--- config.mk ---
export PLATFORM = asap7
export DESIGN_NAME = fwd_hazard_unit
export DESIGN_NICKNAME = d
export VERILOG_FILES = /design/src/rtl/fwd_hazard_unit.sv
export SDC_FILE = /design/constraint.sdc
export NUM_CORES = 1
export LEC_CHECK = 0
export CELL_PAD_IN_SITES_DETAIL_PLACEMENT = 1
export CELL_PAD_IN_SITES_GLOBAL_PLACEMENT = 1
export CORE_ASPECT_RATIO = 1.1
export CORE_MARGIN = 1.2
export CORE_UTILIZATION = 30
export CORNER = BC
export DETAILED_ROUTE_END_ITERATION = 8
export DONT_BUFFER_PORTS = 1
export GPL_TIMING_DRIVEN = 0
export PLACE_DENSITY = 0.59
export SLEW_MARGIN = 10
export SYNTH_ARGS = -nofsm -noshare
export SYNTH_HDL_FRONTEND = slang
export SYNTH_SLANG_ARGS = --single-unit
--- constraint.sdc ---
# times in ps, capacitances in fF
create_clock -name clk -period 485 [get_ports clk]
set_input_delay 48.5 -clock clk [delete_from_list [all_inputs] [get_ports clk]]
set_output_delay 48.5 -clock clk [all_outputs]
set_load 0.5 [all_outputs]
--- src/rtl/fwd_hazard_unit.sv ---
// ID/EX operand forwarding with load-use stall control for the 5-stage RV32 pipeline.
// Define FWD_HAZARD_STATS_EN to build the saturating forward/stall statistics counters.
//
// state | meaning
// IDLE  | normal flow; stall_o follows the combinational load-use hazard
// STALL | extra load-use stall cycles while the load result moves on to WB
module fwd_hazard_unit #(
  parameter int XLEN       = 32,
  parameter int REG_AW     = 5,
  parameter int NRD        = 2,
  parameter int LOAD_STALL = 1
) (
  input  logic                  clk,
  input  logic                  rst_n,
  input  logic                  flush_i,
  input  logic                  id_valid,
  input  logic [NRD*REG_AW-1:0] id_rs,
  input  logic [NRD-1:0]        id_use,
  input  logic [NRD*XLEN-1:0]   id_rf_data,
  input  logic [REG_AW-1:0]     ex_wr,
  input  logic [REG_AW-1:0]     mem_wr,
  input  logic [REG_AW-1:0]     wb_wr,
  input  logic                  ex_we,
  input  logic                  mem_we,
  input  logic                  wb_we,
  input  logic                  ex_is_load,
  input  logic [XLEN-1:0]       ex_result,
  input  logic [XLEN-1:0]       mem_result,
  input  logic [XLEN-1:0]       wb_result,
  output logic                  stall_o,
  output logic                  ex_valid_o,
  output logic [NRD*XLEN-1:0]   ex_op,
  output logic [NRD*2-1:0]      fwd_sel,
  output logic [31:0]           stat_fwd_cnt,
  output logic [31:0]           stat_stall_cnt
);

  typedef enum logic [0:0] {
    IDLE  = 1'b0,
    STALL = 1'b1
  } state_t;

  localparam logic [2:0] CNT_INIT = 3'(LOAD_STALL - 1);

  state_t              state;
  state_t              state_nxt;
  logic [2:0]          cnt;
  logic [2:0]          cnt_nxt;
  logic [NRD-1:0]      m_ex;
  logic [NRD-1:0]      m_mem;
  logic [NRD-1:0]      m_wb;
  logic [NRD*XLEN-1:0] op_nxt;
  logic [NRD*2-1:0]    sel_nxt;
  logic                hazard;

  // x0 is hard-wired zero, so a write to it is never a forwarding source.
  always_comb begin
    m_ex    = '0;
    m_mem   = '0;
    m_wb    = '0;
    op_nxt  = '0;
    sel_nxt = '0;
    for (int i = 0; i < NRD; i++) begin
      m_ex[i]  = id_use[i] && (id_rs[i*REG_AW +: REG_AW] != '0) && ex_we
                 && (id_rs[i*REG_AW +: REG_AW] == ex_wr);
      m_mem[i] = id_use[i] && (id_rs[i*REG_AW +: REG_AW] != '0) && mem_we
                 && (id_rs[i*REG_AW +: REG_AW] == mem_wr);
      m_wb[i]  = id_use[i] && (id_rs[i*REG_AW +: REG_AW] != '0) && wb_we
                 && (id_rs[i*REG_AW +: REG_AW] == wb_wr);
      if (m_ex[i]) begin
        op_nxt[i*XLEN +: XLEN] = ex_result;
        sel_nxt[i*2 +: 2]      = 2'd3;
      end else if (m_mem[i]) begin
        op_nxt[i*XLEN +: XLEN] = mem_result;
        sel_nxt[i*2 +: 2]      = 2'd2;
      end else if (m_wb[i]) begin
        op_nxt[i*XLEN +: XLEN] = wb_result;
        sel_nxt[i*2 +: 2]      = 2'd1;
      end else begin
        op_nxt[i*XLEN +: XLEN] = id_rf_data[i*XLEN +: XLEN];
        sel_nxt[i*2 +: 2]      = 2'd0;
      end
    end
  end

  // A load in EX only has an address on ex_result, never its data.
  assign hazard = id_valid && ex_is_load && (|m_ex);

  always_comb begin
    state_nxt = state;
    cnt_nxt   = cnt;
    stall_o   = 1'b0;
    if (flush_i) begin
      state_nxt = IDLE;
      cnt_nxt   = '0;
    end else begin
      case (state)
        IDLE: begin
          stall_o = hazard;
          if (hazard && (LOAD_STALL > 1)) begin
            state_nxt = STALL;
            cnt_nxt   = CNT_INIT;
          end
        end
        STALL: begin
          stall_o = 1'b1;
          cnt_nxt = cnt - 3'd1;
          if (cnt == 3'd1) begin
            state_nxt = IDLE;
          end
        end
        default: begin
          state_nxt = IDLE;
          cnt_nxt   = '0;
        end
      endcase
    end
  end

  always_ff @(posedge clk or negedge rst_n) begin
    if (!rst_n) begin
      state      <= IDLE;
      cnt        <= '0;
      ex_valid_o <= 1'b0;
      ex_op      <= '0;
      fwd_sel    <= '0;
    end else begin
      state <= state_nxt;
      cnt   <= cnt_nxt;
      if (flush_i) begin
        ex_valid_o <= 1'b0;
      end else begin
        ex_valid_o <= id_valid && !stall_o;
        if (!stall_o) begin
          ex_op   <= op_nxt;
          fwd_sel <= sel_nxt;
        end
      end
    end
  end

`ifdef FWD_HAZARD_STATS_EN
  logic [31:0] fwd_cnt_q;
  logic [31:0] stall_cnt_q;
  logic [2:0]  n_fwd;
  logic [32:0] fwd_sum;

  always_comb begin
    n_fwd = '0;
    for (int i = 0; i < NRD; i++) begin
      n_fwd = n_fwd + {2'b00, (sel_nxt[i*2 +: 2] != 2'd0)};
    end
  end

  assign fwd_sum = {1'b0, fwd_cnt_q} + {30'd0, n_fwd};

  always_ff @(posedge clk or negedge rst_n) begin
    if (!rst_n) begin
      fwd_cnt_q   <= '0;
      stall_cnt_q <= '0;
    end else begin
      if (!flush_i && id_valid && !stall_o) begin
        fwd_cnt_q <= fwd_sum[32] ? 32'hFFFF_FFFF : fwd_sum[31:0];
      end
      if (stall_o && (stall_cnt_q != 32'hFFFF_FFFF)) begin
        stall_cnt_q <= stall_cnt_q + 32'd1;
      end
    end
  end

  assign stat_fwd_cnt   = fwd_cnt_q;
  assign stat_stall_cnt = stall_cnt_q;
`else
  assign stat_fwd_cnt   = '0;
  assign stat_stall_cnt = '0;
`endif

endmodule

==> impl_metrics.json, run 1 <==
{
  "io_pins": 329,
  "finalClockSkew_ps": 2.44,
  "achievable-frequency_mhz": 3600,
  "route.vias.total": 8614,
  "tritoncts": "built",
  "layout-drive-gt1-share": 0.400,
  "postSynth.topFlopCell": "DFFASRHQNx1_ASAP7_75t_R",
  "layout.nets": 1187,
  "drtIter0Drc": 149,
  "grt_start_max_net_pins": 74,
  "hold_violations": 0,
  "wl_per_cell_um": 3.45,
  "period_minus_slack_ps": 278,
  "series_of_cell_instances_along_the_critical_path": "BUFx3 > OR5x1 > BUFx3 > AND2x4 > AND3x1 > OAI21x1 > BUFx2 > AOI21x1",
  "worst_path_max_delay_cell": "BUFx2_ASAP7_75t_R",
  "switching_share": 0.325,
  "synth_async_sr_flop_share": 1.00,
  "floorplan.rows": 71,
  "peakVddDrop_uv": 1340,
  "leakage_power_nw": 60.5,
  "synth-warning-count": 1,
  "cellInternalPower_uw": 407,
  "core_area_um2": 337,
  "syn_area_um2": 103,
  "synthesis.instances": 842,
  "clock_tree.buffer_depth": 2,
  "gr-usage-all-layers": 0.105,
  "numClockSinks": 73,
  "crit_path_max_incr_delay_ps": 35,
  "clock_power_share": 0.293,
  "worst_margin_pin_slew_ps": 143,
  "powerDensity_nw_per_um2": 5220,
  "hold_class": "in -> reg",
  "first_global_vias": 8115,
  "critPathMaxFanout": 10,
  "rr_worst_depth": 5,
  "die_height_um": 21.9,
  "clk_root_buffer_cell": "BUFx4_ASAP7_75t_R",
  "path_common_cell": "BUFx3_ASAP7_75t_R",
  "status": "finished clean",
  "detail-route-antenna-nets": 0,
  "n_antenna_cell": 0,
  "cts.clk_slew.worst_paths_ps": 18,
  "timing.setup.tns_ps": 0,
  "post-route-drc-count": 0,
  "timing.setup.critical_path_class": "in -> out",
  "die-area_um2": 439,
  "seq_power_share": 0.380,
  "critPathRequiredTime_ps": 437,
  "worst_setup_path_start_kind": "input pin",
  "setup-violations-final": 0,
  "gp_routability_congestion": 0.572,
  "regToRegSetupSlack_ps": 289,
  "ys_types": 35,
  "die_x_um": 20.1,
  "via_per_inst": 7.57,
  "postSynthRegisterBits": 73,
  "clock_tree.htree_level_count": 3,
  "critical_path_arrival_ps": 229,
  "total_switching_power_uw": 196,
  "grt_setup_unrepaired": "false",
  "slew_headroom": 0.554,
  "initial_utilization": 0.306,
  "hpwl_um": 3170,
  "synth_seq_area_share": 0.268,
  "min_path_cells": 2,
  "place_inst": 1119,
  "io_buffer_count": 0,
  "drv_slew": 0,
  "first_pass_iters": 4,
  "period_share": 0.572,
  "worstSkewPairLatency_ps": 48,
  "endpoint_kind": "output pin",
  "combPwrFrac": 0.327,
  "grt_pass1_wl_um": 5470,
  "num_cts_buffers": 9,
  "drv.max_cap_violation_count": 0,
  "grt_overflow": 0,
  "synthesized_area_per_cell_um2": 0.123,
  "drt_wl_total_um": 3920,
  "finalNonFillerCells": 1138,
  "area.growth.synth_to_final_pct": 11.9
}
Yosys cell counts (5+ instances only):
cell type / instances / share of area
BUFx2_ASAP7_75t_R: 132 / 0.093
OA21x2_ASAP7_75t_R: 132 / 0.13
INVx1_ASAP7_75t_R: 118 / 0.050
DFFASRHQNx1_ASAP7_75t_R: 73 / 0.27
AO21x1_ASAP7_75t_R: 65 / 0.055
AND4x1_ASAP7_75t_R: 39 / 0.039
AND3x1_ASAP7_75t_R: 38 / 0.032
OAI21x1_ASAP7_75t_R: 35 / 0.040
AO22x1_ASAP7_75t_R: 34 / 0.043
AOI22x1_ASAP7_75t_R: 33 / 0.047
OA211x2_ASAP7_75t_R: 33 / 0.037
OA31x2_ASAP7_75t_R: 32 / 0.068
XNOR2x2_ASAP7_75t_R: 19 / 0.030
AND2x2_ASAP7_75t_R: 10 / 0.0085
AOI21x1_ASAP7_75t_R: 9 / 0.010
BUFx3_ASAP7_75t_R: 5 / 0.0042
what timing repair did:
action	4_1_cts	5_1_grt
hold buffers	3	1
setup buffers	0	0
endpoints found under the hold margin	75	3
endpoints found under the setup margin	0	0
critical path, delay by kind of cell:
family | cells | cell delay, ps
and+or+nand+nor | 3 | 62
AOI/OAI and AO/OA | 2 | 41
buffers and inverters | 3 | 72
cell type report:
type,count,area (µm²)
Clock inverter,1,0.0729
Timing Repair Buffer,4,0.394
Sequential cell,73,27.7
Inverter,118,5.16
Multi-Input combinational cell,509,59.6
Tie cell,137,5.99
Clock buffer,14,1.76
Buffer,140,10.7
Fill cell,2105,222
Tap cell,142,4.14
through the flow:
stage	utilization	worst slack, ps	hold slack [ps]	area, µm²	power, mW
final	0.342	207	7.82	116	0.603
after global routing	0.342	201	3.76	116	0.627
after CTS	0.342	207	4.11	115	0.609
after detailed placement	0.336	207	33.0	113	0.427
after global placement	0.336	207	34.1	113	0.426
after floorplan	-	238	31.6	109	0.402
layout by cell type, fill, tap and decap left out, types with 3 or more instances in the layout:
cell type,synthesis,final
INVx1_ASAP7_75t_R,118,118
OR3x1_ASAP7_75t_R,4,4
AND2x2_ASAP7_75t_R,10,10
BUFx2_ASAP7_75t_R,132,137
OAI21x1_ASAP7_75t_R,35,35
XNOR2x2_ASAP7_75t_R,19,19
TIEHIx1_ASAP7_75t_R,1,73
OA211x2_ASAP7_75t_R,33,33
NAND3x1_ASAP7_75t_R,3,3
OA31x2_ASAP7_75t_R,32,32
AO21x1_ASAP7_75t_R,65,65
DFFASRHQNx1_ASAP7_75t_R,73,73
AOI22x1_ASAP7_75t_R,33,33
OA21x2_ASAP7_75t_R,132,132
TIELOx1_ASAP7_75t_R,1,64
AND3x1_ASAP7_75t_R,38,38
AOI21x1_ASAP7_75t_R,9,9
BUFx4_ASAP7_75t_R,0,9
BUFx12_ASAP7_75t_R,0,3
AND4x1_ASAP7_75t_R,39,39
NAND2x1_ASAP7_75t_R,4,4
BUFx3_ASAP7_75t_R,5,5
AO22x1_ASAP7_75t_R,34,34
XOR2x2_ASAP7_75t_R,4,4
path summary, 6_finish.rpt:
kind | endpoint | from
worst max-delay path | stall_o | id_rs[7]
worst min register to register | ex_op[56]$_DFFE_PN0P_ | ex_op[56]$_DFFE_PN0P_
min in group asynchronous | ex_op[27]$_DFFE_PN0P_ | rst_n
max in group asynchronous | ex_op[8]$_DFFE_PN0P_ | rst_n
worst max register to register | ex_op[4]$_DFFE_PN0P_ | state$_DFF_PN0_
worst min-delay path | ex_valid_o$_DFF_PN0_ | id_valid
state kept, by name (all words and copies together), names as in the netlist:
signal      cells
cnt             3
ex_op          64
ex_valid_o      1
fwd_sel         4
state           1
routing by layer:
| metal | global-route usage | up-vias | wire (µm) |
|---|---|---|---|
| M7 | 0 | - | 0 |
| M6 | 0 | 0 | 3 |
| M5 | 0.0562 | 2 | 350 |
| M4 | 0.0618 | 213 | 489 |
| M3 | 0.191 | 592 | 1670 |
| M2 | 0.209 | 4719 | 1410 |
| M1 | - | 3088 | - |
cell families (layout without fill, tap and decap cells):
logic type / Yosys count / in the layout / synth area share
xor gates and xnor gates: 23 / 23 / 0.0357
DFF: 73 / 73 / 0.268
and+or+nand+nor: 108 / 108 / 0.103
AOI/OAI and AO/OA: 378 / 378 / 0.439
buffers and inverters: 258 / 277 / 0.154
other: 2 / 137 / 0.000847
power by group through the flow:
stage,sequential [mW],clock (mW),combinational (mW)
final,0.229,0.177,0.197
after global routing,0.231,0.187,0.209
after CTS,0.229,0.181,0.198
after detailed placement,0.235,0,0.192
after global placement,0.234,0,0.192
after floorplan,0.233,0,0.170
No activity file was read; power rests on OpenSTA's default activity.
==> inputs of run 2 (changes only) <==
Settings changed: PLACE_DENSITY 0.59 to 0.61.
Clock period 485 ps to 250 ps, I/O delays scaled along.
==> impl_metrics.json, run 2 (synthesis gave the netlist of run 1 again) <==
{
  "grt_overflow": 0,
  "critical_path_arrival_ps": 208,
  "achievable-frequency_mhz": 4300,
  "layout-drive-gt1-share": 0.511,
  "path_common_cell": "BUFx3_ASAP7_75t_R",
  "grt_setup_unrepaired": "false",
  "report.power.total_mw": 1.30,
  "period_share": 0.930,
  "max_flop_register": "ex_op",
  "commonest_cells_after_routing_fill_and_taps_aside": "BUFx2_ASAP7_75t_R, OA21x2_ASAP7_75t_R, INVx1_ASAP7_75t_R, DFFASRHQNx1_ASAP7_75t_R, TIEHIx1_ASAP7_75t_R",
  "final_design_area_no_fill_um2": 132,
  "placedInstanceArea_um2": 113,
  "combPwrFrac": 0.369,
  "fillCellCount": 2298,
  "seq_power_share": 0.342,
  "leakage_power_nw": 71.8,
  "dp_slack_ps": -5.87,
  "drv.max_cap_violation_count": 0,
  "io_pins": 329,
  "worst_path_max_delay_cell": "BUFx2_ASAP7_75t_R",
  "ff_latch_area_um2": 27.7,
  "die-area_um2": 439,
  "max_ffs_per_register": 64,
  "wl_m2_um": 1420,
  "critPathRequiredTime_ps": 225,
  "cts.clk_slew.worst_paths_ps": 20,
  "clock_power_share": 0.289,
  "setup-violations-final": 0,
  "clock_tree.buffer_depth": 2,
  "first_global_vias": 9432,
  "die_x_um": 20.1,
  "finalClockSkew_ps": 2.78,
  "route.vias.total": 9692,
  "timing.setup.tns_ps": 0,
  "switching_share": 0.323,
  "worst_setup_path_start_kind": "input pin",
  "clock_tree.htree_level_count": 3,
  "clk_root_buffer_cell": "BUFx4_ASAP7_75t_R",
  "worst_margin_pin_slew_ps": 104,
  "wl_per_cell_um": 3.00,
  "final_util": 0.392,
  "drtIter0Drc": 149,
  "peakVddDrop_uv": 2550,
  "powerDensity_nw_per_um2": 9820,
  "grt_start_max_net_pins": 49,
  "hpwl_um": 3170,
  "via_per_inst": 7.10,
  "area.growth.synth_to_final_pct": 28.2,
  "drv_slew": 0,
  "series_of_cell_instances_along_the_critical_path": "BUFx3 > OR5x1 > BUFx3 > AND2x4 > AND3x1 > OAI21x1 > BUFx2 > AOI21x1",
  "final.setup.worst_slack_ps": 17.5,
  "floorplan.rows": 71,
  "postCtsSetupBuffers": 0,
  "numClockSinks": 73,
  "m4WireLength_um": 489,
  "core_area_um2": 337,
  "endpoint_kind": "output pin",
  "rr_worst_depth": 6,
  "post-route-drc-count": 0,
  "status": "finished clean",
  "slew_headroom": 0.675,
  "hold_violations": 0,
  "min_path_cells": 4,
  "total_switching_power_uw": 420,
  "tritoncts": "built",
  "hold_class": "in -> reg",
  "crit_path_max_incr_delay_ps": 35,
  "area_used_by_multi_input_combinational_logic_um2": 59.6,
  "detail-route-antenna-nets": 0,
  "layout.nets": 1415,
  "dr_wl_m3_um": 1870,
  "worstSkewPairLatency_ps": 49,
  "gp_routability_congestion": 0.560,
  "timing.setup.critical_path_class": "in -> out",
  "period_minus_slack_ps": 233,
  "drt_wl_total_um": 4100,
  "io_buffer_count": 0,
  "die_height_um": 21.9,
  "n_antenna_cell": 0,
  "first_pass_iters": 4,
  "initial_utilization": 0.306,
  "cellInternalPower_uw": 881,
  "gr-usage-all-layers": 0.109,
  "grt_pass1_wl_um": 5790,
  "mostFrequentLayoutCell": "BUFx2_ASAP7_75t_R",
  "num_cts_buffers": 9,
  "critPathMaxFanout": 10,
  "biggest_registers_after_layout": "ex_op: 64 flops, fwd_sel: 4 flops, cnt: 3 flops"
}
-- run 2: changes by cell type in the layout (fill, tap and decap cells not counted) --
cell                before  now
BUFx2_ASAP7_75t_R      137  363
BUFx12_ASAP7_75t_R       3    4
INVx3_ASAP7_75t_R        1    0
INVx4_ASAP7_75t_R        0    1
INVx5_ASAP7_75t_R        0    1
-- run 2: repair_timing --
action,CTS,global route
endpoints found under the setup margin,0,0
hold endpoints to repair,142,7
hold buffers,219,13
-- run 2: layout make-up --
type	instances	share of cell area
Timing Repair Buffer	232	0.129
Buffer	140	0.0811
Clock inverter	2	0.00143
Tie cell	137	0.0453
Clock buffer	13	0.0140
Sequential cell	73	0.209
Inverter	118	0.0390
Tap cell	142	0.0313
Multi-Input combinational cell	509	0.450
-- run 2: per-layer routing --
metal / track usage / vias up / part of all wire
M7: 0 / - / 0
M6: 0 / 0 / 0
M5: 0.0505 / 2 / 0.077
M4: 0.0564 / 210 / 0.12
M3: 0.215 / 687 / 0.46
M2: 0.212 / 5249 / 0.35
M1: - / 3544 / -
-- run 2: worst paths after layout --
kind	startpoint	slack [ps]	endpoint
setup / recovery	id_rs[7]	17	stall_o
hold / removal	ex_result[31]	2	ex_op[63]$_DFFE_PN0P_
setup reg to reg	state$_DFF_PN0_	39	ex_op[1]$_DFFE_PN0P_
hold reg to reg	fwd_sel[1]$_DFFE_PN0P_	39	fwd_sel[1]$_DFFE_PN0P_
max in group asynchronous	rst_n	179	ex_op[35]$_DFFE_PN0P_
min in group asynchronous	rst_n	6	ex_op[53]$_DFFE_PN0P_
-- run 2: metrics by stage --
| step | hold WS [ps] | std cells |
|---|---|---|
| finish | 2.49 | 1366 |
| global route | 0.00556 | 1366 |
| global placement | 14.6 | 1119 |
| detailed placement | 15.0 | 1119 |
| floorplan | 8.10 | 977 |
| CTS | 0.0984 | 1353 |
-- run 2: worst max-delay path, delay by kind of cell --
family                 cells  cell delay (ps)
buffers and inverters      3               71
and+or+nand+nor            3               63
AOI/OAI and AO/OA          2               43
-- run 2: power by group through the flow --
stage,registers [mW],clock network (mW),logic (mW)
2_1_floorplan,0.451,0,0.329
3_3_place_gp,0.455,0,0.371
3_5_place_dp,0.455,0,0.373
4_1_cts,0.445,0.380,0.473
5_1_grt,0.447,0.393,0.505
6_report,0.445,0.376,0.480
